Note: the PDK is modified. The flow below ran on IHP SG13G2 with a modified .lib file, in which the cells' delays, pin capacitances and power were randomly rescaled. The results are therefore not those of the original IHP SG13G2. The other PDK files (.lef, .gds, wire RC) are unchanged.

`config.mk`:
```
export PLATFORM = ihp-sg13g2
export DESIGN_NAME = adder_scoreboard
export DESIGN_NICKNAME = d
export VERILOG_FILES = /design/src/rtl/adder_scoreboard.sv
export SDC_FILE = /design/constraint.sdc
export NUM_CORES = 1
export LEC_CHECK = 0
export BUFFER_PORTS_ARGS = -buffer_cell sg13g2_buf_2
export CAP_MARGIN = 5
export CORE_ASPECT_RATIO = 0.8
export CORE_MARGIN = 22
export CORE_UTILIZATION = 50
export DETAILED_ROUTE_END_ITERATION = 10
export GPL_ROUTABILITY_DRIVEN = 0
export LIB_FILES = /design/modified/sg13g2_stdcell_typ_1p20V_25C.lib
export PLACE_DENSITY = 0.82
export SETUP_SLACK_MARGIN = 0.1
export SLEW_MARGIN = 20
export SYNTH_ARGS = -nofsm -noshare
export SYNTH_HDL_FRONTEND = slang
export SYNTH_SLANG_ARGS = --single-unit
```
`constraint.sdc`:
```
create_clock -name clk -period 2.24 [get_ports clk]
set_clock_uncertainty 0.1 [all_clocks]
set_input_delay 0.56 -clock clk [delete_from_list [all_inputs] [get_ports clk]]
set_output_delay 0.56 -clock clk [all_outputs]
set_load 0.02 [all_outputs]
```
`src/rtl/adder_scoreboard.sv`:
```
// In-order result checker: queues expected words, compares each DUT result
// against the oldest one, and keeps counters plus a capture of the first failure.
module adder_scoreboard #(
    parameter int WIDTH       = 17,
    parameter int DEPTH       = 8,
    parameter int CNT_W       = 16,
    parameter int STOP_ON_ERR = 0
) (
    input  logic                     clk,
    input  logic                     rst,
    input  logic                     clear,
    input  logic                     ref_valid,
    input  logic [WIDTH-1:0]         ref_data,
    input  logic                     res_valid,
    input  logic [WIDTH-1:0]         res_data,
    output logic                     error,
    output logic                     err_sticky,
    output logic                     halted,
    output logic                     overflow,
    output logic                     underflow,
    output logic [$clog2(DEPTH):0]   level,
    output logic [CNT_W-1:0]         txn_cnt,
    output logic [CNT_W-1:0]         match_cnt,
    output logic [CNT_W-1:0]         err_cnt,
    output logic [CNT_W-1:0]         first_err_idx,
    output logic [WIDTH-1:0]         first_err_res,
    output logic [WIDTH-1:0]         first_err_ref
);

    localparam int AW = $clog2(DEPTH);
    localparam int LW = AW + 1;
    localparam logic [LW-1:0] FULL_LVL = LW'(DEPTH);

    typedef enum logic {RUN, HALT} state_t;

    function automatic logic [CNT_W-1:0] sat_inc(input logic [CNT_W-1:0] v);
        return (&v) ? v : v + CNT_W'(1);
    endfunction

    state_t             state_q, state_d;
    logic [WIDTH-1:0]   mem_q [DEPTH];
    logic [AW-1:0]      wr_ptr_q, wr_ptr_d;
    logic [AW-1:0]      rd_ptr_q, rd_ptr_d;
    logic [LW-1:0]      count_q, count_d;
    logic               error_q, error_d;
    logic               sticky_q, sticky_d;
    logic               halted_q, halted_d;
    logic               ovf_q, ovf_d;
    logic               unf_q, unf_d;
    logic [CNT_W-1:0]   txn_q, txn_d;
    logic [CNT_W-1:0]   match_q, match_d;
    logic [CNT_W-1:0]   err_q, err_d;
    logic [CNT_W-1:0]   fidx_q, fidx_d;
    logic [WIDTH-1:0]   fres_q, fres_d;
    logic [WIDTH-1:0]   fref_q, fref_d;

    logic               active, empty, full;
    logic               do_cmp, under, pop, push, ovf_evt, mismatch;
    logic [WIDTH-1:0]   cmp_ref;

    // An empty FIFO with a same-cycle push compares against the incoming word
    // directly; with no push there is nothing to compare against, so the
    // reference is all-X and the result is forced to fail.
    always_comb begin
        active  = (state_q == RUN) && !clear;
        empty   = (count_q == '0);
        full    = (count_q == FULL_LVL);
        do_cmp  = active && res_valid;
        under   = do_cmp && empty && !ref_valid;
        pop     = do_cmp && !empty;
        push    = active && ref_valid && !(do_cmp && empty) && (!full || pop);
        ovf_evt = active && ref_valid && full && !res_valid;
        if (!empty) begin
            cmp_ref = mem_q[rd_ptr_q];
        end else if (ref_valid) begin
            cmp_ref = ref_data;
        end else begin
            cmp_ref = {WIDTH{1'bx}};
        end
        mismatch = do_cmp && (under || (res_data !== cmp_ref));
    end

    always_comb begin
        state_d  = state_q;
        wr_ptr_d = wr_ptr_q;
        rd_ptr_d = rd_ptr_q;
        count_d  = count_q;
        error_d  = 1'b0;
        sticky_d = sticky_q;
        ovf_d    = ovf_q;
        unf_d    = unf_q;
        txn_d    = txn_q;
        match_d  = match_q;
        err_d    = err_q;
        fidx_d   = fidx_q;
        fres_d   = fres_q;
        fref_d   = fref_q;
        if (clear) begin
            state_d  = RUN;
            wr_ptr_d = '0;
            rd_ptr_d = '0;
            count_d  = '0;
            sticky_d = 1'b0;
            ovf_d    = 1'b0;
            unf_d    = 1'b0;
            txn_d    = '0;
            match_d  = '0;
            err_d    = '0;
            fidx_d   = '0;
            fres_d   = '0;
            fref_d   = '0;
        end else if (state_q == RUN) begin
            if (push) begin
                wr_ptr_d = wr_ptr_q + AW'(1);
            end
            if (pop) begin
                rd_ptr_d = rd_ptr_q + AW'(1);
            end
            case ({push, pop})
                2'b10:   count_d = count_q + LW'(1);
                2'b01:   count_d = count_q - LW'(1);
                default: count_d = count_q;
            endcase
            if (ovf_evt) begin
                ovf_d = 1'b1;
            end
            if (under) begin
                unf_d = 1'b1;
            end
            if (do_cmp) begin
                txn_d = sat_inc(txn_q);
                if (mismatch) begin
                    err_d    = sat_inc(err_q);
                    error_d  = 1'b1;
                    sticky_d = 1'b1;
                    if (!sticky_q) begin
                        fidx_d = txn_q;
                        fres_d = res_data;
                        fref_d = cmp_ref;
                    end
                    if (STOP_ON_ERR != 0) begin
                        state_d = HALT;
                    end
                end else begin
                    match_d = sat_inc(match_q);
                end
            end
        end
        halted_d = (state_d == HALT);
    end

    always_ff @(posedge clk or posedge rst) begin
        if (rst) begin
            state_q  <= RUN;
            wr_ptr_q <= '0;
            rd_ptr_q <= '0;
            count_q  <= '0;
            error_q  <= 1'b0;
            sticky_q <= 1'b0;
            halted_q <= 1'b0;
            ovf_q    <= 1'b0;
            unf_q    <= 1'b0;
            txn_q    <= '0;
            match_q  <= '0;
            err_q    <= '0;
            fidx_q   <= '0;
            fres_q   <= '0;
            fref_q   <= '0;
        end else begin
            state_q  <= state_d;
            wr_ptr_q <= wr_ptr_d;
            rd_ptr_q <= rd_ptr_d;
            count_q  <= count_d;
            error_q  <= error_d;
            sticky_q <= sticky_d;
            halted_q <= halted_d;
            ovf_q    <= ovf_d;
            unf_q    <= unf_d;
            txn_q    <= txn_d;
            match_q  <= match_d;
            err_q    <= err_d;
            fidx_q   <= fidx_d;
            fres_q   <= fres_d;
            fref_q   <= fref_d;
        end
    end

    // Storage needs no reset: the pointers and occupancy define what is valid.
    always_ff @(posedge clk) begin
        if (push) begin
            mem_q[wr_ptr_q] <= ref_data;
        end
    end

    assign error         = error_q;
    assign err_sticky    = sticky_q;
    assign halted        = halted_q;
    assign overflow      = ovf_q;
    assign underflow     = unf_q;
    assign level         = count_q;
    assign txn_cnt       = txn_q;
    assign match_cnt     = match_q;
    assign err_cnt       = err_q;
    assign first_err_idx = fidx_q;
    assign first_err_res = fres_q;
    assign first_err_ref = fref_q;

endmodule

```
`ihp-sg13g2_excerpts/config.mk`:
```
# Some lines of ihp-sg13g2/config.mk
# The design's config.mk overrides what is set with ?=.
export DONT_USE_CELLS += \
sg13g2_lgcp_1 \
sg13g2_sighold \
sg13g2_slgcp_1 \
sg13g2_dfrbp_2
export IO_PLACER_V ?= Metal2
export IO_PLACER_H ?= Metal3
export CORE_MARGIN ?= 17.5
export PLACE_DENSITY ?= 0.65
export MIN_ROUTING_LAYER    ?= Metal2
export MAX_ROUTING_LAYER    ?= Metal5
```
`ihp-sg13g2_excerpts/tech.lef`:
```
# Some lines of ihp-sg13g2/lef/sg13g2_tech.lef
LAYER Metal2
  TYPE ROUTING ;
  DIRECTION VERTICAL ;
  PITCH 0.48 ;
  WIDTH 0.20 ;
END Metal2
LAYER Metal3
  TYPE ROUTING ;
  DIRECTION HORIZONTAL ;
  PITCH 0.42 ;
  WIDTH 0.20 ;
END Metal3
LAYER Metal4
  TYPE ROUTING ;
  DIRECTION VERTICAL ;
  PITCH 0.48 ;
  WIDTH 0.20 ;
END Metal4
LAYER Metal5
  TYPE ROUTING ;
  DIRECTION HORIZONTAL ;
  PITCH 0.42 ;
  WIDTH 0.20 ;
END Metal5
# Some lines of ihp-sg13g2/lef/sg13g2_stdcell.lef
SITE CoreSite
  CLASS CORE ;
  SIZE 0.48 BY 3.78 ;
END CoreSite
```
`ihp-sg13g2_excerpts/setRC.tcl`:
```
# Some lines of ihp-sg13g2/setRC.tcl
# kohm/um and pF/um, for estimates until the routed wires are extracted.
set_layer_rc -layer Metal2 -resistance 2.53519E-03 -capacitance 1.69121E-04
set_layer_rc -layer Metal3 -resistance 1.54329E-03 -capacitance 1.82832E-04
set_layer_rc -layer Metal4 -resistance 6.31424E-04 -capacitance 1.66454E-04
set_layer_rc -layer Metal5 -resistance 6.84051E-04 -capacitance 8.57431E-05
set_wire_rc -signal -resistance 2.07259E-03 -capacitance 1.73072E-04
set_wire_rc -clock -resistance 2.48603E-03 -capacitance 1.44812E-04
```
`ihp-sg13g2_excerpts/modified/cells.lib`:
```
/* modified .lib (not the original values) */
/* An excerpt, not the whole library; the values are the modified ones that the flow read. It holds,
   for a selection of cell families, the type with the most instances after synthesis of the first
   run. It also covers part of the worst setup path after layout of the first run. Delay tables are
   given for some arcs of that path, cut to the rows and columns near its slews and loads. Where
   several tables fit an arc's edges, the slowest sets its delay; tables that set no delay on this
   path are left out. Further tables are examples, with their first few index points only. Other
   cells, attributes and tables are omitted. */
/* /design/modified/sg13g2_stdcell_typ_1p20V_25C.lib (modified) */
library (sg13g2_stdcell_typ_1p20V_25C) {
  delay_model : table_lookup;
  capacitive_load_unit (1,pf);
  leakage_power_unit : "1pW";
  time_unit : "1ns";
  voltage_unit : "1V";
  input_threshold_pct_fall : 50;
  input_threshold_pct_rise : 50;
  nom_voltage : 1.2;
  output_threshold_pct_fall : 50;
  output_threshold_pct_rise : 50;
  slew_lower_threshold_pct_fall : 20;
  slew_lower_threshold_pct_rise : 20;
  slew_upper_threshold_pct_fall : 80;
  slew_upper_threshold_pct_rise : 80;
  power_lut_template (POWER_7x7ds1) {
    variable_1 : input_transition_time;
    variable_2 : total_output_net_capacitance;
  }
  lu_table_template (TIMING_DELAY_7x7ds1) {
    variable_1 : input_net_transition;
    variable_2 : total_output_net_capacitance;
  }
  power_lut_template (passive_POWER_7x1ds1) {
    variable_1 : input_transition_time;
  }
  cell (sg13g2_a21oi_1) {
    area : 9.072;
    cell_leakage_power : 307.943;
    pin (Y) {
      direction : "output";
      function : "!((A1*A2)+B1)";
    }
    pin (A1) {
      direction : "input";
      capacitance : 0.00265225;
    }
    pin (A2) {
      direction : "input";
      capacitance : 0.00268355;
    }
    pin (B1) {
      direction : "input";
      capacitance : 0.0025329;
    }
  }
  cell (sg13g2_a221oi_1) {
    area : 14.5152;
    pin (Y) {
      direction : "output";
      function : "!((A1*A2)+(B1*B2)+C1)";
      timing () {
        related_pin : "B2";
        timing_sense : negative_unate;
        timing_type : combinational;
        when : "(A1 * !A2 * B1 * !C1)";
        cell_rise (TIMING_DELAY_7x7ds1) {
          index_1 ("0.0186, 0.0966, 0.174");
          index_2 ("0.001, 0.0234, 0.039");
          values ( \
            "0.0890889, 0.254727, 0.368647", \
            "0.113102, 0.2802, 0.394396", \
            "0.130716, 0.302403, 0.416738" \
          );
        }
      }
    }
    pin (A1) {
      direction : "input";
      capacitance : 0.00261056;
    }
    pin (A2) {
      direction : "input";
      capacitance : 0.00264217;
    }
    pin (B1) {
      direction : "input";
      capacitance : 0.00257359;
    }
    pin (B2) {
      direction : "input";
      capacitance : 0.00265812;
    }
    pin (C1) {
      direction : "input";
      capacitance : 0.00251319;
    }
  }
  cell (sg13g2_and2_1) {
    area : 9.072;
    cell_leakage_power : 242.194;
    pin (X) {
      direction : "output";
      function : "(A*B)";
      timing () {
        related_pin : "A";
        timing_sense : positive_unate;
        timing_type : combinational;
        cell_rise (TIMING_DELAY_7x7ds1) {
          index_1 ("0.0186, 0.0966");
          index_2 ("0.001, 0.0234");
          values ( \
            "0.0543639, 0.110767", \
            "0.0807595, 0.137961" \
          );
        }
      }
    }
    pin (A) {
      direction : "input";
      capacitance : 0.00264426;
    }
    pin (B) {
      direction : "input";
      capacitance : 0.00263756;
    }
  }
  cell (sg13g2_buf_1) {
    area : 7.2576;
    cell_leakage_power : 273.586;
    pin (X) {
      direction : "output";
      function : "A";
      timing () {
        related_pin : "A";
        timing_sense : positive_unate;
        timing_type : combinational;
        cell_fall (TIMING_DELAY_7x7ds1) {
          index_1 ("0.0186, 0.0966");
          index_2 ("0.001, 0.0234, 0.039");
          values ( \
            "0.0469015, 0.096023, 0.127069", \
            "0.0760784, 0.126501, 0.157606" \
          );
        }
      }
    }
    pin (A) {
      direction : "input";
      capacitance : 0.00208232;
    }
  }
  cell (sg13g2_dfrbpq_1) {
    area : 48.9888;
    cell_leakage_power : 827.036;
    pin (Q) {
      direction : "output";
      function : "IQ";
      timing () {
        related_pin : "CLK";
        timing_sense : non_unate;
        timing_type : rising_edge;
        cell_rise (TIMING_DELAY_7x7ds1) {
          index_1 ("0.0186, 0.0966, 0.174");
          index_2 ("0.039, 0.0648, 0.108");
          values ( \
            "0.209249, 0.266026, 0.360464", \
            "0.239476, 0.29597, 0.390471", \
            "0.25965, 0.316136, 0.410607" \
          );
        }
      }
    }
    pin (CLK) {
      direction : "input";
      capacitance : 0.0026312;
      internal_power () {
        rise_power (passive_POWER_7x1ds1) {
          index_1 ("0.0186, 0.0966");
          values ( \
            "0.0156865, 0.0151379" \
          );
        }
      }
    }
    pin (D) {
      direction : "input";
      capacitance : 0.00134864;
    }
    pin (RESET_B) {
      direction : "input";
      capacitance : 0.00483233;
    }
    ff (IQ,IQN) {
      clear : "RESET_B'";
      clocked_on : "CLK";
      next_state : "D";
    }
  }
  cell (sg13g2_inv_1) {
    area : 5.4432;
    cell_leakage_power : 91.9847;
    pin (Y) {
      direction : "output";
      function : "!(A)";
      timing () {
        related_pin : "A";
        timing_sense : negative_unate;
        timing_type : combinational;
        cell_rise (TIMING_DELAY_7x7ds1) {
          index_1 ("0.0186, 0.0966, 0.174");
          index_2 ("0.001, 0.0234, 0.039");
          values ( \
            "0.0108993, 0.0449954, 0.0679126", \
            "0.0211117, 0.0675109, 0.0913413", \
            "0.0262134, 0.0853459, 0.111956" \
          );
        }
      }
    }
    pin (A) {
      direction : "input";
      capacitance : 0.00263805;
    }
  }
  cell (sg13g2_mux2_1) {
    area : 18.144;
    cell_leakage_power : 394.142;
    pin (X) {
      direction : "output";
      function : "(!S*A0)+(S*A1)";
      timing () {
        related_pin : "S";
        timing_sense : negative_unate;
        timing_type : combinational;
        when : "(A0 * !A1)";
        cell_fall (TIMING_DELAY_7x7ds1) {
          index_1 ("0.0186, 0.0966, 0.174, 0.3294, 0.6408");
          index_2 ("0.001, 0.0234");
          values ( \
            "0.0887085, 0.130998", \
            "0.110075, 0.152318", \
            "0.12369, 0.165858", \
            "0.14322, 0.185448", \
            "0.171787, 0.21403" \
          );
        }
      }
      internal_power () {
        related_pin : "S";
        rise_power (POWER_7x7ds1) {
          index_1 ("0.0186, 0.0966, 0.174");
          index_2 ("0.001, 0.0234, 0.039");
          values ( \
            "0.0116183, 0.0121054, 0.0121406", \
            "0.0115014, 0.0119638, 0.0120386", \
            "0.0114614, 0.0118333, 0.0119121" \
          );
        }
      }
    }
    pin (A0) {
      direction : "input";
      capacitance : 0.00275274;
    }
    pin (A1) {
      direction : "input";
      capacitance : 0.00285576;
    }
    pin (S) {
      direction : "input";
      capacitance : 0.00499981;
    }
  }
  cell (sg13g2_nand3_1) {
    area : 9.072;
    pin (Y) {
      direction : "output";
      function : "!(A*B*C)";
      timing () {
        related_pin : "B";
        timing_sense : negative_unate;
        timing_type : combinational;
        cell_fall (TIMING_DELAY_7x7ds1) {
          index_1 ("0.0966, 0.174, 0.3294");
          index_2 ("0.001, 0.0234, 0.039");
          values ( \
            "0.0721638, 0.202989, 0.288047", \
            "0.0877576, 0.231696, 0.318239", \
            "0.108783, 0.28076, 0.374022" \
          );
        }
      }
    }
    pin (A) {
      direction : "input";
      capacitance : 0.00264939;
    }
    pin (B) {
      direction : "input";
      capacitance : 0.00276873;
    }
    pin (C) {
      direction : "input";
      capacitance : 0.00274084;
    }
  }
  cell (sg13g2_nand4_1) {
    area : 10.8864;
    cell_leakage_power : 225.267;
    pin (Y) {
      direction : "output";
      function : "!(A*B*C*D)";
      internal_power () {
        related_pin : "D";
        rise_power (POWER_7x7ds1) {
          index_1 ("0.0186, 0.0966, 0.174");
          index_2 ("0.001, 0.0234");
          values ( \
            "0.00353375, 0.00347699", \
            "0.00322762, 0.00335103", \
            "0.00326188, 0.00326676" \
          );
        }
      }
    }
    pin (A) {
      direction : "input";
      capacitance : 0.00264135;
    }
    pin (B) {
      direction : "input";
      capacitance : 0.00276951;
    }
    pin (C) {
      direction : "input";
      capacitance : 0.00278674;
    }
    pin (D) {
      direction : "input";
      capacitance : 0.00275939;
    }
  }
  cell (sg13g2_nor2_1) {
    area : 7.2576;
    cell_leakage_power : 197.358;
    pin (Y) {
      direction : "output";
      function : "!(A+B)";
    }
    pin (A) {
      direction : "input";
      capacitance : 0.00395288;
    }
    pin (B) {
      direction : "input";
      capacitance : 0.00379478;
    }
  }
  cell (sg13g2_nor3_2) {
    area : 16.3296;
    pin (Y) {
      direction : "output";
      function : "!(A+B+C)";
      timing () {
        related_pin : "C";
        timing_sense : negative_unate;
        timing_type : combinational;
        cell_rise (TIMING_DELAY_7x7ds1) {
          index_1 ("0.0186, 0.0966, 0.174");
          index_2 ("0.001, 0.0468, 0.078");
          values ( \
            "0.0402792, 0.220568, 0.33996", \
            "0.0604888, 0.24607, 0.366086", \
            "0.0728983, 0.2727, 0.392667" \
          );
        }
      }
    }
    pin (A) {
      direction : "input";
      capacitance : 0.0074876;
    }
    pin (B) {
      direction : "input";
      capacitance : 0.00747734;
    }
    pin (C) {
      direction : "input";
      capacitance : 0.0072434;
    }
  }
  cell (sg13g2_o21ai_1) {
    area : 9.072;
    cell_leakage_power : 186.161;
    pin (Y) {
      direction : "output";
      function : "!((A1+A2)*B1)";
      timing () {
        related_pin : "A1";
        timing_sense : negative_unate;
        timing_type : combinational;
        cell_rise (TIMING_DELAY_7x7ds1) {
          index_1 ("0.0186, 0.0966");
          index_2 ("0.001, 0.0234, 0.039");
          values ( \
            "0.0494627, 0.165484, 0.244928", \
            "0.0705577, 0.189464, 0.269117" \
          );
        }
      }
    }
    pin (A1) {
      direction : "input";
      capacitance : 0.00293325;
    }
    pin (A2) {
      direction : "input";
      capacitance : 0.00290632;
    }
    pin (B1) {
      direction : "input";
      capacitance : 0.00279238;
    }
  }
  cell (sg13g2_or3_1) {
    area : 12.7008;
    cell_leakage_power : 188.981;
    pin (X) {
      direction : "output";
      function : "(A+B+C)";
      timing () {
        related_pin : "A";
        timing_sense : positive_unate;
        timing_type : combinational;
        cell_rise (TIMING_DELAY_7x7ds1) {
          index_1 ("0.0186, 0.0966");
          index_2 ("0.001, 0.0234, 0.039");
          values ( \
            "0.0342149, 0.0700644, 0.0932307", \
            "0.0558843, 0.0919428, 0.115088" \
          );
        }
      }
    }
    pin (A) {
      direction : "input";
      capacitance : 0.00316496;
    }
    pin (B) {
      direction : "input";
      capacitance : 0.00308371;
    }
    pin (C) {
      direction : "input";
      capacitance : 0.00293176;
    }
  }
  cell (sg13g2_tiehi) {
    area : 7.2576;
    cell_leakage_power : 112.068;
    pin (L_HI) {
      direction : "output";
      function : "1";
    }
  }
  cell (sg13g2_xnor2_1) {
    area : 14.5152;
    cell_leakage_power : 403.168;
    pin (Y) {
      direction : "output";
      function : "!(A^B)";
      timing () {
        related_pin : "A";
        timing_sense : non_unate;
        timing_type : combinational;
        cell_rise (TIMING_DELAY_7x7ds1) {
          index_1 ("0.0186, 0.0966, 0.174");
          index_2 ("0.001, 0.0234");
          values ( \
            "0.0299179, 0.102528", \
            "0.0450658, 0.120221", \
            "0.054476, 0.135502" \
          );
        }
      }
    }
    pin (A) {
      direction : "input";
      capacitance : 0.0062964;
    }
    pin (B) {
      direction : "input";
      capacitance : 0.00569891;
    }
  }
}
```
The following results are with the modified .lib, not the original.
The excerpt's cells in the synthesized netlist of the first run.
Instances and area: dfrbpq_1 (number 248, area of all instances 12149.2 sq um); mux2_1 (number 208, area of all instances 3774.0 sq um); nand4_1 (number 75, area of all instances 816.5 sq um); nor2_1 (number 69, area of all instances 500.8 sq um); o21ai_1 (number 65, area of all instances 589.7 sq um); buf_1 (number 59, area of all instances 428.2 sq um); inv_1 (number 54, area of all instances 293.9 sq um); a21oi_1 (number 41, area of all instances 372.0 sq um); and2_1 (number 32, area of all instances 290.3 sq um); xnor2_1 (number 29, area of all instances 420.9 sq um); nand3_1 (number 22, area of all instances 199.6 sq um); a221oi_1 (number 7, area of all instances 101.6 sq um); nor3_2 (number 4, area of all instances 65.3 sq um); or3_1 (number 3, area of all instances 38.1 sq um); tiehi (number 1, area of all instances 7.3 sq um); types not in the excerpt (23) (number 216, area of all instances 3272.8 sq um); all cells (number 1133, area of all instances 23320.1 sq um).

Cell delays on the worst setup path of the routed design of the first run. With extracted wires. A load is pins plus wire; the timer also models wire resistance, so a delay can differ from the table's value at that load.

Kind: register to register. Launch clock arrival: 0.2430 ns.

Arc by arc: dfrbpq_1 (timing arc CLK -> Q, edge in and out rise -> rise, input wire delay 0.0000 ns, input transition 0.0218 ns, load capacitance 0.0571 pF, cell delay 0.2498 ns); buf_1 (timing arc A -> X, edge in and out rise -> rise, input wire delay 0.0010 ns, input transition 0.1862 ns, load capacitance 0.0594 pF, cell delay 0.2428 ns); mux2_1 (timing arc S -> X, edge in and out rise -> fall, input wire delay 0.0006 ns, input transition 0.2192 ns, load capacitance 0.0049 pF, cell delay 0.1367 ns); mux4_1 (timing arc A3 -> X, edge in and out fall -> fall, input wire delay 0.0001 ns, input transition 0.0254 ns, load capacitance 0.0205 pF, cell delay 0.1563 ns); a22oi_1 (timing arc A2 -> Y, edge in and out fall -> rise, input wire delay 0.0006 ns, input transition 0.0616 ns, load capacitance 0.0093 pF, cell delay 0.1053 ns); nand3_1 (timing arc B -> Y, edge in and out rise -> fall, input wire delay 0.0000 ns, input transition 0.0970 ns, load capacitance 0.0040 pF, cell delay 0.0899 ns); a221oi_1 (timing arc B2 -> Y, edge in and out fall -> rise, input wire delay 0.0000 ns, input transition 0.0585 ns, load capacitance 0.0151 pF, cell delay 0.2063 ns); nand4_1 (timing arc B -> Y, edge in and out rise -> fall, input wire delay 0.0002 ns, input transition 0.2050 ns, load capacitance 0.0082 pF, cell delay 0.1692 ns); buf_2 (timing arc A -> X, edge in and out fall -> fall, input wire delay 0.0001 ns, input transition 0.1276 ns, load capacitance 0.0508 pF, cell delay 0.1549 ns); buf_1 (timing arc A -> X, edge in and out fall -> fall, input wire delay 0.0005 ns, input transition 0.0778 ns, load capacitance 0.0185 pF, cell delay 0.1081 ns); nor3_2 (timing arc C -> Y, edge in and out fall -> rise, input wire delay 0.0002 ns, input transition 0.0589 ns, load capacitance 0.0073 pF, cell delay 0.0759 ns); mux2_1 (timing arc S -> X, edge in and out rise -> fall, input wire delay 0.0001 ns, input transition 0.0768 ns, load capacitance 0.0024 pF, cell delay 0.1072 ns).

Data arrival time: 2.0488 ns. Required time: 2.3002 ns. Setup slack: 0.2514 ns.

The following results are with the modified .lib, not the original.
==> insert_results.sql, run 1 <==
INSERT INTO impl_metrics (metric_group, metric, value, unit) VALUES
('yosys', 'syn-cell-area', '23300', 'µm²'),
('route', 'drc', '0', ''),
('route', 'routed_wl', '49100', 'µm'),
('route', 'wl_per_cell', '33.0', 'µm'),
('yosys', 'synthDominantAreaCellType', 'sg13g2_dfrbpq_1', ''),
('job', 'count_of_max_cap_constraint_violations', '0', ''),
('floorplan', 'initial_utilization', '0.512', ''),
('yosys', 'yosysSeqAreaShare', '0.521', ''),
('setup_path', 'worst_path_buffer_plus_inverter_count', '3', ''),
('clock_tree', 'root_buffer', 'sg13g2_buf_8', ''),
('floorplan', 'std_cell_rows', '50', ''),
('clock_tree', 'clock-sinks', '248', ''),
('pwr', 'power.density', '676', 'nW/µm²'),
('pwr', 'switching_power', '2760', 'µW'),
('min_path', 'hold-path-endpoint', 'first_err_res[10]$_DFFE_PP0P_', ''),
('route', 'drt_pre_antenna_iters', '5', ''),
('timing', 'worst_slew_margin_rel', '0.845', ''),
('placement', 'io_buffer_count', '144', ''),
('yosys', 'yosys.area.top_type_share', '0.521', ''),
('setup_path', 'timing.rr.start', 'rd_ptr_q[2]$_DFFE_PP0P_', ''),
('run_status', 'run_status', 'completed', ''),
('yosys', 'synth.top_cells.by_count', '248 x sg13g2_dfrbpq_1, 208 x sg13g2_mux2_1, 75 x sg13g2_nand4_1, 69 x sg13g2_nor2_1, 65 x sg13g2_o21ai_1', ''),
('setup_path', 'timing.critical_path.fanout_max', '8', ''),
('setup_path', 'worst_path_dominant_cell_family', 'buffers and inverters', ''),
('pwr', 'ir_drop', '10800', 'µV'),
('route', 'detailedRoute.firstIterationViolations', '696', ''),
('yosys', 'cell_with_the_most_instances_after_synthesis', 'sg13g2_dfrbpq_1', ''),
('placement', 'preCtsSetupSlack', '0.106', 'ns'),
('yosys', 'yosysUniqueCellTypes', '38', ''),
('timing', 'setup_slack', '0.251', 'ns'),
('clock_tree', 'postCtsHoldBufs', '0', ''),
('yosys', 'ys_ff_latch', '248', ''),
('floorplan', 'die-width', '285', 'µm'),
('global_route', 'grtUsageTotal', '0.0941', ''),
('layout', 'final_core_utilization', '0.595', ''),
('pwr', 'cellLeakagePower', '2.57', 'µW'),
('floorplan', 'core', '45500', 'µm²'),
('timing', 'setup_viol', '0', ''),
('pwr', 'combPwrFrac', '0.159', ''),
('setup_path', 'crit_path_max_cell_delay', '0.25', 'ns'),
('clock_tree', 'cts.reportedPaths.clkPinSlew', '0.02', 'ns'),
('yosys', 'netlist_top_cells_area', 'sg13g2_dfrbpq_1 52%, sg13g2_mux2_1 16%, sg13g2_mux4_1 3.8%, sg13g2_nand4_1 3.5%, sg13g2_o21ai_1 2.5%', ''),
('timing', 'timing_max_transition_violations_final', '0', ''),
('global_route', 'grt_pass1_vias', '9840', ''),
('layout', 'nNetsFinal', '1530', ''),
('setup_path', 'timing.critical_path.cells', 'buf_1 > mux2_1 > mux4_1 > a22oi_1 > nand3_1 > a221oi_1 > nand4_1 > buf_2 > buf_1 > nor3_2 > mux2_1', ''),
('route', 'route.vias.total', '9559', ''),
('floorplan', 'die-area', '67700', 'µm²'),
('setup_path', 'critical-path-slowest-cell', 'sg13g2_dfrbpq_1', ''),
('global_route', 'grt_antenna_before_repair', '0', ''),
('setup_path', 'cp.arrival', '2.05', 'ns'),
('setup_path', 'timing.reg2reg.worst_path_depth', '11', ''),
('min_path', 'hp-start', 'first_err_res[10]$_DFFE_PP0P_', ''),
('timing', 'number_of_max_fanout_violations_in_the_final_report', '0', ''),
('timing', 'finalHoldViolations', '0', ''),
('layout', 'antenna_cells_inserted', '0', ''),
('pwr', 'power_frac_clock', '0.294', ''),
('setup_path', 'startpoint_type', 'flop', ''),
('layout', 'syn_to_final_growth', '16.2', '%'),
('clock_tree', 'htree_num_levels', '3', ''),
('clock_tree', 'cts_tree', 'built', ''),
('setup_path', 'r2r-end', 'match_cnt[2]$_DFFE_PP0P_', ''),
('global_route', 'grt_start_max_net_pins', '9', ''),
('route', 'detail_route.vias_per_cell', '6.42', ''),
('clock_tree', 'latest_clock_arrival_within_the_worst_skew_pair', '0.25', 'ns'),
('floorplan', 'pin_count', '146', ''),
('timing', 'maximum_operating_frequency', '0.503', 'GHz'),
('setup_path', 'reg2reg_setup_slack', '0.25', 'ns'),
('placement', 'place.detailed.hpwl', '39000', 'µm'),
('route', 'detail-route-antenna-nets', '0', ''),
('clock_tree', 'cts_made_buffers', '40', '');
-- area by class of cell --
type / count / area (µm²)
tie cells: 137 / 994
multi-input cells: 720 / 9520
fillers: 2253 / 18500
inverters: 54 / 294
clock buffers: 41 / 1660
repair buffers: 290 / 2460
flip-flops and latches: 248 / 12100
-- worst max-delay path by stage --
stage	slack, ns	end	cells past startpoint	start
floorplan	0.42	match_cnt[3]$_DFFE_PP0P_	10	ref_data[14]
global placement	0.15	match_cnt[2]$_DFFE_PP0P_	11	ref_data[8]
detailed placement	0.11	match_cnt[2]$_DFFE_PP0P_	11	ref_data[8]
CTS	0.27	match_cnt[2]$_DFFE_PP0P_	11	rd_ptr_q[2]$_DFFE_PP0P_
global route	0.12	first_err_idx[14]$_DFFE_PP0P_	11	rd_ptr_q[2]$_DFFE_PP0P_
finish	0.25	match_cnt[2]$_DFFE_PP0P_	11	rd_ptr_q[2]$_DFFE_PP0P_
-- routing by layer --
metal,share of wire,vias up,wire length (µm),global-route usage
Metal1,-,4811,-,-
Metal2,0.52,4446,25400,0.235
Metal3,0.44,300,21800,0.148
Metal4,0.037,2,1830,0.00286
Metal5,0,-,0,0
-- worst reg2reg max path: cells and delay by family (launching register included) --
| family | cells | stage delay (ns) |
|---|---|---|
| flops | 1 | 0.25 |
| compound gates | 2 | 0.32 |
| mux | 3 | 0.41 |
| simple gates | 3 | 0.34 |
| buf+inv | 3 | 0.51 |
-- per-stage QoR --
step	std cells	cell area, µm²	hold WS, ns
floorplan	1268	24300	0.103
global placement	1449	25400	0.112
detailed placement	1449	25400	0.118
CTS	1490	27100	0.124
global route	1490	27100	0.130
finish	1490	27100	0.124
-- power by group through the flow --
stage	combinational, µW	clock (µW)	sequential [µW]
finish	2920	5390	9990
global route	3110	5550	10000
CTS	2900	5400	9990
detailed placement	2880	0	10000
global placement	2820	0	10000
floorplan	2260	0	10000
-- placed cells by master (no fill, tap or decap), types with 41 or more instances in the layout --
cell type	n
sg13g2_nand4_1	75
sg13g2_tiehi	136
sg13g2_o21ai_1	65
sg13g2_mux2_1	208
sg13g2_a21oi_1	41
sg13g2_inv_1	54
sg13g2_buf_1	120
sg13g2_buf_2	164
sg13g2_dfrbpq_1	248
sg13g2_nor2_1	69
-- flip-flops by register name (all words and copies together) (netlist names) --
signal	cells
err_cnt	16
error	1
first_err_res	17
level	4
first_err_idx	16
match_cnt	16
txn_cnt	16
overflow	1
err_sticky	1
rd_ptr_q	3
wr_ptr_q	3
first_err_ref	17
underflow	1
mem_q	136
-- kinds of logic after synthesis --
| family | share of synthesized area |
|---|---|
| flops | 0.521 |
| other cells | 0.000622 |
| simple gates | 0.130 |
| buf+inv | 0.0700 |
| xor+xnor | 0.0268 |
| mux | 0.199 |
| compound gates | 0.0520 |
Note: power is estimated with default switching activity, not from simulation.
==> run 2, diff against run 1 <==
--- a/config.mk
+++ b/config.mk
@@ -9,11 +9,11 @@
 export CAP_MARGIN = 5
 export CORE_ASPECT_RATIO = 0.8
 export CORE_MARGIN = 22
-export CORE_UTILIZATION = 50
+export CORE_UTILIZATION = 30
 export DETAILED_ROUTE_END_ITERATION = 10
 export GPL_ROUTABILITY_DRIVEN = 0
 export LIB_FILES = /design/modified/sg13g2_stdcell_typ_1p20V_25C.lib
-export PLACE_DENSITY = 0.82
+export PLACE_DENSITY = 0.58
 export SETUP_SLACK_MARGIN = 0.1
 export SLEW_MARGIN = 20
 export SYNTH_ARGS = -nofsm -noshare
==> constraint.sdc (replaced) <==
create_clock -name clk -period 2 [get_ports clk]
set_clock_uncertainty 0.1 [all_clocks]
set_input_delay 0.5 -clock clk [delete_from_list [all_inputs] [get_ports clk]]
set_output_delay 0.5 -clock clk [all_outputs]
set_load 0.02 [all_outputs]
The following results are with the modified .lib, not the original.
==> insert_results.sql, run 2 (same netlist as run 1, synthesis figures left out) <==
INSERT INTO impl_metrics (metric_group, metric, value, unit) VALUES
('timing', 'worst_slew_margin_rel', '0.863', ''),
('setup_path', 'timing.reg2reg.worst_path_depth', '12', ''),
('pwr', 'cellLeakagePower', '6.21', 'µW'),
('route', 'routed_wl', '53500', 'µm'),
('setup_path', 'cp.arrival', '1.88', 'ns'),
('timing', 'finalHoldViolations', '0', ''),
('timing', 'grt_setup_unrepaired', 'true', ''),
('global_route', 'grt_pass1_vias', '10100', ''),
('clock_tree', 'clock_tree.buffer_depth', '3', ''),
('global_route', 'grt_remaining_overflow', '0', ''),
('timing', 'number_of_max_fanout_violations_in_the_final_report', '0', ''),
('floorplan', 'die_height', '293', 'µm'),
('placement', 'detailed_place.area', '26000', 'µm²'),
('clock_tree', 'clock-sinks', '248', ''),
('setup_path', 'timing.critical_path.fanout_max', '8', ''),
('setup_path', 'r2r-end', 'first_err_ref[3]$_DFFE_PP0P_', ''),
('clock_tree', 'cts_made_buffers', '40', ''),
('timing', 'setup_viol', '0', ''),
('clock_tree', 'latest_clock_arrival_within_the_worst_skew_pair', '0.22', 'ns'),
('setup_path', 'startpoint_type', 'input pin', ''),
('setup_path', 'critPathRequiredTime', '2.03', 'ns'),
('clock_tree', 'cts_tree', 'built', ''),
('timing', 'timing.final.crit_period', '1.85', 'ns'),
('placement', 'preCtsSetupSlack', '-0.0401', 'ns'),
('layout', 'drive_gt1_frac', '0.168', ''),
('route', 'route.vias.total', '9391', ''),
('pwr', 'ir_drop', '16100', 'µV'),
('floorplan', 'die-area', '104000', 'µm²'),
('min_path', 'hold-path-endpoint', 'mem_q[7][1]$_DFFE_PP_', ''),
('layout', 'largest_register_ff_count', '136', ''),
('route', 'wl_per_cell', '35.1', 'µm'),
('clock_tree', 'htree_num_levels', '3', ''),
('layout', 'commonest_cells_after_routing_fill_and_taps_aside', '246 x sg13g2_dfrbpq_1, 208 x sg13g2_mux2_1, 175 x sg13g2_buf_2', ''),
('timing', 'setup_slack', '0.148', 'ns'),
('global_route', 'grtUsageTotal', '0.0663', ''),
('floorplan', 'tapcell.inserted', '0', ''),
('timing', 'timing_max_transition_violations_final', '0', ''),
('min_path', 'min_delay_path_depth', '2', ''),
('timing', 'timing.final.crit_share', '0.926', ''),
('clock_tree', 'cts.reportedPaths.clkPinSlew', '0.02', 'ns'),
('floorplan', 'core', '76500', 'µm²'),
('clock_tree', 'postCtsSetupBuffers', '0', ''),
('route', 'detail_route.vias_per_cell', '6.15', ''),
('timing', 'maximum_operating_frequency', '0.540', 'GHz'),
('global_route', 'grt_start_max_net_pins', '9', ''),
('route', 'detailedRoute.firstIterationViolations', '493', ''),
('pwr', 'power.density', '772', 'nW/µm²'),
('layout', 'regMostFlops', 'mem_q', ''),
('setup_path', 'timing.rr.start', 'rd_ptr_q[0]$_DFFE_PP0P_', ''),
('layout', 'final_core_utilization', '0.365', ''),
('layout', 'antenna_cells_inserted', '0', ''),
('timing', 'tightest_slew', '0.344', 'ns'),
('clock_tree', 'root_buffer', 'sg13g2_buf_16', ''),
('layout', 'layout_commonest_cell', 'sg13g2_dfrbpq_1', ''),
('floorplan', 'initial_utilization', '0.305', ''),
('layout', 'fillers', '4767', ''),
('global_route', 'grt_antenna_before_repair', '0', ''),
('layout', 'nNetsFinal', '1566', ''),
('floorplan', 'die-width', '356', 'µm'),
('global_route', 'grt_pass1_wl', '78400', 'µm'),
('run_status', 'run_status', 'completed', ''),
('route', 'drc', '0', ''),
('layout', 'syn_to_final_growth', '19.7', '%'),
('placement', 'place.detailed.hpwl', '42600', 'µm'),
('route', 'detail-route-antenna-nets', '0', ''),
('layout', 'design_area', '27900', 'µm²'),
('placement', 'io_buffer_count', '144', ''),
('min_path', 'worstHoldPathType', 'flop to flop', ''),
('setup_path', 'reg2reg_setup_slack', '0.19', 'ns'),
('setup_path', 'crit_path_end_kind', 'flop', ''),
('job', 'count_of_max_cap_constraint_violations', '0', ''),
('timing', 'setup_tns', '0', 'ns'),
('setup_path', 'setup.worst_path.class', 'input pin to flop', ''),
('floorplan', 'std_cell_rows', '65', ''),
('route', 'drt_pre_antenna_iters', '4', ''),
('min_path', 'hp-start', 'mem_q[7][1]$_DFFE_PP_', ''),
('floorplan', 'pin_count', '146', '');
## run 2: cell types whose count changed in the layout (fill, tap and decap cells not counted)
| cell | before | now |
|---|---|---|
| sg13g2_dfrbpq_1 | 248 | 246 |
| sg13g2_dfrbpq_2 | 0 | 2 |
| sg13g2_buf_8 | 11 | 23 |
| sg13g2_buf_2 | 164 | 175 |
| sg13g2_buf_16 | 32 | 41 |
| sg13g2_buf_1 | 120 | 124 |
## run 2: routing by layer
layer	routed length [µm]	share of wire	global-route usage
Metal5	124	0.0023	0
Metal4	592	0.011	0
Metal3	26400	0.49	0.120
Metal2	26400	0.49	0.148
## run 2: what timing repair did
action,in CTS,in global routing
hold buffers,0,0
hold endpoints to repair,0,0
pin swaps,0,3
gates resized for setup,1,9
setup endpoints to repair,2,61
## run 2: through the flow
| stage | std cells | hold slack (ns) | total power [µW] |
|---|---|---|---|
| after floorplan | 1268 | 0.103 | 13700 |
| final | 1526 | 0.118 | 21500 |
| after CTS | 1526 | 0.121 | 21600 |
| after global routing | 1526 | 0.134 | 22100 |
| after detailed placement | 1485 | 0.116 | 14900 |
| after global placement | 1485 | 0.114 | 14800 |
## run 2: cell type report
class	count	area, µm²	share of cell area
clock buffer	41	1860	0.0666
timing repair buffer	326	3090	0.111
tie	137	994	0.0356
sequential	248	12200	0.435
multi-input combinational	720	9520	0.341
inverter	54	294	0.0105
## run 2: report_power, final
part	switching (µW)	internal, µW	total (µW)
Clock	1460	5250	6720
Sequential	284	10900	11200
Combinational	1520	2100	3620
## run 2: worst max-delay path by stage
stage          slack (ns)                      endpoint               startpoint  cells after the start
3_3_place_gp        -0.05     match_cnt[12]$_DFFE_PP0P_             ref_data[16]                     12
6_report             0.15      match_cnt[7]$_DFFE_PP0P_             ref_data[16]                     12
4_1_cts              0.11      match_cnt[7]$_DFFE_PP0P_  rd_ptr_q[2]$_DFFE_PP0P_                     13
5_1_grt              0.08  first_err_ref[3]$_DFFE_PP0P_  rd_ptr_q[0]$_DFFE_PP0P_                     12
3_5_place_dp        -0.04      match_cnt[7]$_DFFE_PP0P_             ref_data[16]                     12
2_1_floorplan        0.24      match_cnt[3]$_DFFE_PP0P_             ref_data[14]                     10
## run 2: critical path: stages
cell	delay [ns]
sg13g2_buf_2	0.09
sg13g2_xor2_1	0.08
sg13g2_nor4_1	0.23
sg13g2_buf_1	0.14
sg13g2_nand4_1	0.11
sg13g2_a221oi_1	0.15
sg13g2_buf_2	0.11
sg13g2_nand4_1	0.11
sg13g2_buf_4	0.13
sg13g2_buf_1	0.08
sg13g2_or3_1	0.07
sg13g2_mux2_1	0.08
==> run 3, diff against run 2 <==
--- a/config.mk
+++ b/config.mk
@@ -9,11 +9,11 @@
 export CAP_MARGIN = 5
 export CORE_ASPECT_RATIO = 0.8
 export CORE_MARGIN = 22
-export CORE_UTILIZATION = 30
+export CORE_UTILIZATION = 45
 export DETAILED_ROUTE_END_ITERATION = 10
 export GPL_ROUTABILITY_DRIVEN = 0
 export LIB_FILES = /design/modified/sg13g2_stdcell_typ_1p20V_25C.lib
-export PLACE_DENSITY = 0.58
+export PLACE_DENSITY = 0.76
 export SETUP_SLACK_MARGIN = 0.1
 export SLEW_MARGIN = 20
 export SYNTH_ARGS = -nofsm -noshare
The following results are with the modified .lib, not the original.
==> insert_results.sql, run 3 (same netlist as run 1, synthesis figures left out) <==
INSERT INTO impl_metrics (metric_group, metric, value, unit) VALUES
('run_status', 'run_status', 'completed', ''),
('timing', 'worst_slew_margin_rel', '0.880', ''),
('job', 'count_of_max_cap_constraint_violations', '0', ''),
('setup_path', 'timing.critical_path.cells', 'buf_2 > xor2_1 > nor4_2 > nand4_1 > a221oi_1 > buf_1 > nand2_2 > o21ai_1 > buf_1 > buf_1 > nand4_1 > o21ai_1', ''),
('clock_tree', 'root_buffer', 'sg13g2_buf_8', ''),
('floorplan', 'die-area', '73900', 'µm²'),
('clock_tree', 'cts_made_buffers', '40', ''),
('pwr', 'ir_drop', '9960', 'µV'),
('timing', 'maximum_operating_frequency', '0.559', 'GHz'),
('layout', 'regMostFlops', 'mem_q', ''),
('global_route', 'grt_pass1_vias', '9965', ''),
('route', 'drt_pre_antenna_iters', '5', ''),
('floorplan', 'initial_utilization', '0.458', ''),
('floorplan', 'core', '51000', 'µm²'),
('layout', 'nNetsFinal', '1557', ''),
('floorplan', 'tapcell.inserted', '0', ''),
('setup_path', 'startpoint_type', 'input pin', ''),
('floorplan', 'std_cell_rows', '53', ''),
('pwr', 'cellLeakagePower', '3.20', 'µW'),
('layout', 'antenna_cells_inserted', '0', ''),
('setup_path', 'reg2reg_setup_slack', '0.22', 'ns'),
('layout', 'layout_commonest_cell', 'sg13g2_dfrbpq_1', ''),
('route', 'detailedRoute.firstIterationViolations', '475', ''),
('timing', 'setup_slack', '0.211', 'ns'),
('global_route', 'grt_pass1_wl', '73900', 'µm'),
('layout', 'drive_gt1_frac', '0.166', ''),
('placement', 'preCtsSetupSlack', '-0.0801', 'ns'),
('setup_path', 'crit_path_max_cell_delay', '0.17', 'ns'),
('clock_tree', 'htree_num_levels', '3', ''),
('placement', 'place_inst', '1471', ''),
('floorplan', 'pin_count', '146', ''),
('setup_path', 'worst_path_buffer_plus_inverter_count', '4', ''),
('min_path', 'worstHoldPathType', 'flop to flop', ''),
('setup_path', 'timing.critical_path.fanout_max', '5', ''),
('global_route', 'grt.busiest_layer', 'Metal2', ''),
('timing', 'tightest_slew', '0.300', 'ns'),
('setup_path', 'setup.worst_path.class', 'input pin to flop', ''),
('global_route', 'grt.metal4_usage', '0.00186', ''),
('clock_tree', 'clock-sinks', '248', ''),
('clock_tree', 'cts_tree', 'built', ''),
('setup_path', 'crit_path_end_kind', 'flop', ''),
('setup_path', 'critical-path-slowest-cell', 'sg13g2_nor4_2', ''),
('route', 'drc', '0', ''),
('clock_tree', 'cts.reportedPaths.clkPinSlew', '0.02', 'ns'),
('timing', 'number_of_max_fanout_violations_in_the_final_report', '0', ''),
('route', 'route.vias.total', '9551', ''),
('setup_path', 'critPathRequiredTime', '2.05', 'ns'),
('setup_path', 'worst_path_dominant_cell_family', 'simple AND/OR/NAND/NOR gates', ''),
('timing', 'timing.final.crit_share', '0.894', ''),
('floorplan', 'die-width', '299', 'µm'),
('global_route', 'grt.metal3_usage', '0.147', ''),
('global_route', 'grtUsageTotal', '0.0860', ''),
('clock_tree', 'latest_clock_arrival_within_the_worst_skew_pair', '0.25', 'ns'),
('pwr', 'p_total', '20700', 'µW'),
('layout', 'syn_to_final_growth', '18.0', '%'),
('layout', 'commonest_cells_after_routing_fill_and_taps_aside', '246 x sg13g2_dfrbpq_1, 208 x sg13g2_mux2_1, 174 x sg13g2_buf_2', ''),
('global_route', 'grt_antenna_before_repair', '0', ''),
('clock_tree', 'postCtsHoldBufs', '0', ''),
('setup_path', 'cp.arrival', '1.84', 'ns'),
('timing', 'timing.final.crit_period', '1.79', 'ns'),
('setup_path', 'path_common_cell', 'sg13g2_buf_1', ''),
('route', 'detail_route.vias_per_cell', '6.30', ''),
('placement', 'place.detailed.hpwl', '39200', 'µm'),
('pwr', 'power.density', '752', 'nW/µm²'),
('route', 'detail-route-antenna-nets', '0', ''),
('timing', 'grt_setup_unrepaired', 'true', ''),
('global_route', 'grt_start_max_net_pins', '9', ''),
('timing', 'setup_viol', '0', ''),
('clock_tree', 'clock_tree.buffer_depth', '3', ''),
('timing', 'setup_tns', '0', 'ns'),
('placement', 'io_buffer_count', '144', ''),
('layout', 'final-instance-count-excl-fill', '1517', ''),
('timing', 'finalHoldViolations', '0', ''),
('global_route', 'use_metal2', '0.201', ''),
('route', 'wl_per_cell', '32.6', 'µm'),
('floorplan', 'die_height', '248', 'µm'),
('route', 'routed_wl', '49500', 'µm'),
('global_route', 'grt_remaining_overflow', '0', ''),
('layout', 'largest_register_ff_count', '136', ''),
('timing', 'timing_max_transition_violations_final', '0', '');
[run 3: cell types whose count changed in the layout (fill, tap and decap cells not counted), sizes merged]
cell,before,now
buf,367,358
[run 3: per-stage QoR]
stage | area, µm² | util | hold WS (ns)
after floorplan | 24300 | - | 0.103
after global placement | 25800 | 0.506 | 0.112
after detailed placement | 25800 | 0.506 | 0.113
after CTS | 27400 | 0.538 | 0.119
after global routing | 27500 | 0.540 | 0.128
final | 27500 | 0.540 | 0.117
[run 3: cell type report]
cell class | instances | area [µm²]
inverters | 54 | 294
multi-input cells | 720 | 9530
repair buffers | 317 | 2880
tie cells | 137 | 994
fillers | 2651 | 23400
flip-flops and latches | 248 | 12200
clock buffers | 41 | 1660
[run 3: timing repair]
| item | in CTS | in global routing |
|---|---|---|
| gates resized for setup | 0 | 6 |
| setup buffers | 0 | 5 |
| setup endpoints to repair | 0 | 69 |
[run 3: path summary, 6_finish.rpt]
kind,start,endpoint,depth (start not counted)
setup / recovery,ref_data[9],first_err_ref[3]$_DFFE_PP0P_,12
hold / removal,overflow$_DFFE_PP0P_,overflow$_DFFE_PP0P_,2
setup reg to reg,rd_ptr_q[1]$_DFFE_PP0P_,first_err_ref[3]$_DFFE_PP0P_,12
hold reg to reg,overflow$_DFFE_PP0P_,overflow$_DFFE_PP0P_,2
max in group asynchronous,rst,first_err_res[4]$_DFFE_PP0P_,5
min in group asynchronous,rst,err_cnt[14]$_DFFE_PP0P_,2
[run 3: metal layers]
| metal | routed length [µm] | vias to the layer above |
|---|---|---|
| Metal1 | - | 4855 |
| Metal2 | 24300 | 4414 |
| Metal3 | 23200 | 274 |
| Metal4 | 1950 | 8 |
| Metal5 | 130 | - |
[run 3: power by group]
| group | switching [µW] | internal (µW) |
|---|---|---|
| clock | 1390 | 4670 |
| combinational | 1480 | 1960 |
| sequential | 277 | 10900 |
[run 3: worst register-to-register path, delay by kind of cell, from the launching register on]
kind | cells | stage delay [ns]
AO/OA/AOI/OAI | 3 | 0.31
buffers and inverters | 5 | 0.57
flip-flops | 1 | 0.20
multiplexers | 2 | 0.29
AND/OR/NAND/NOR | 2 | 0.21
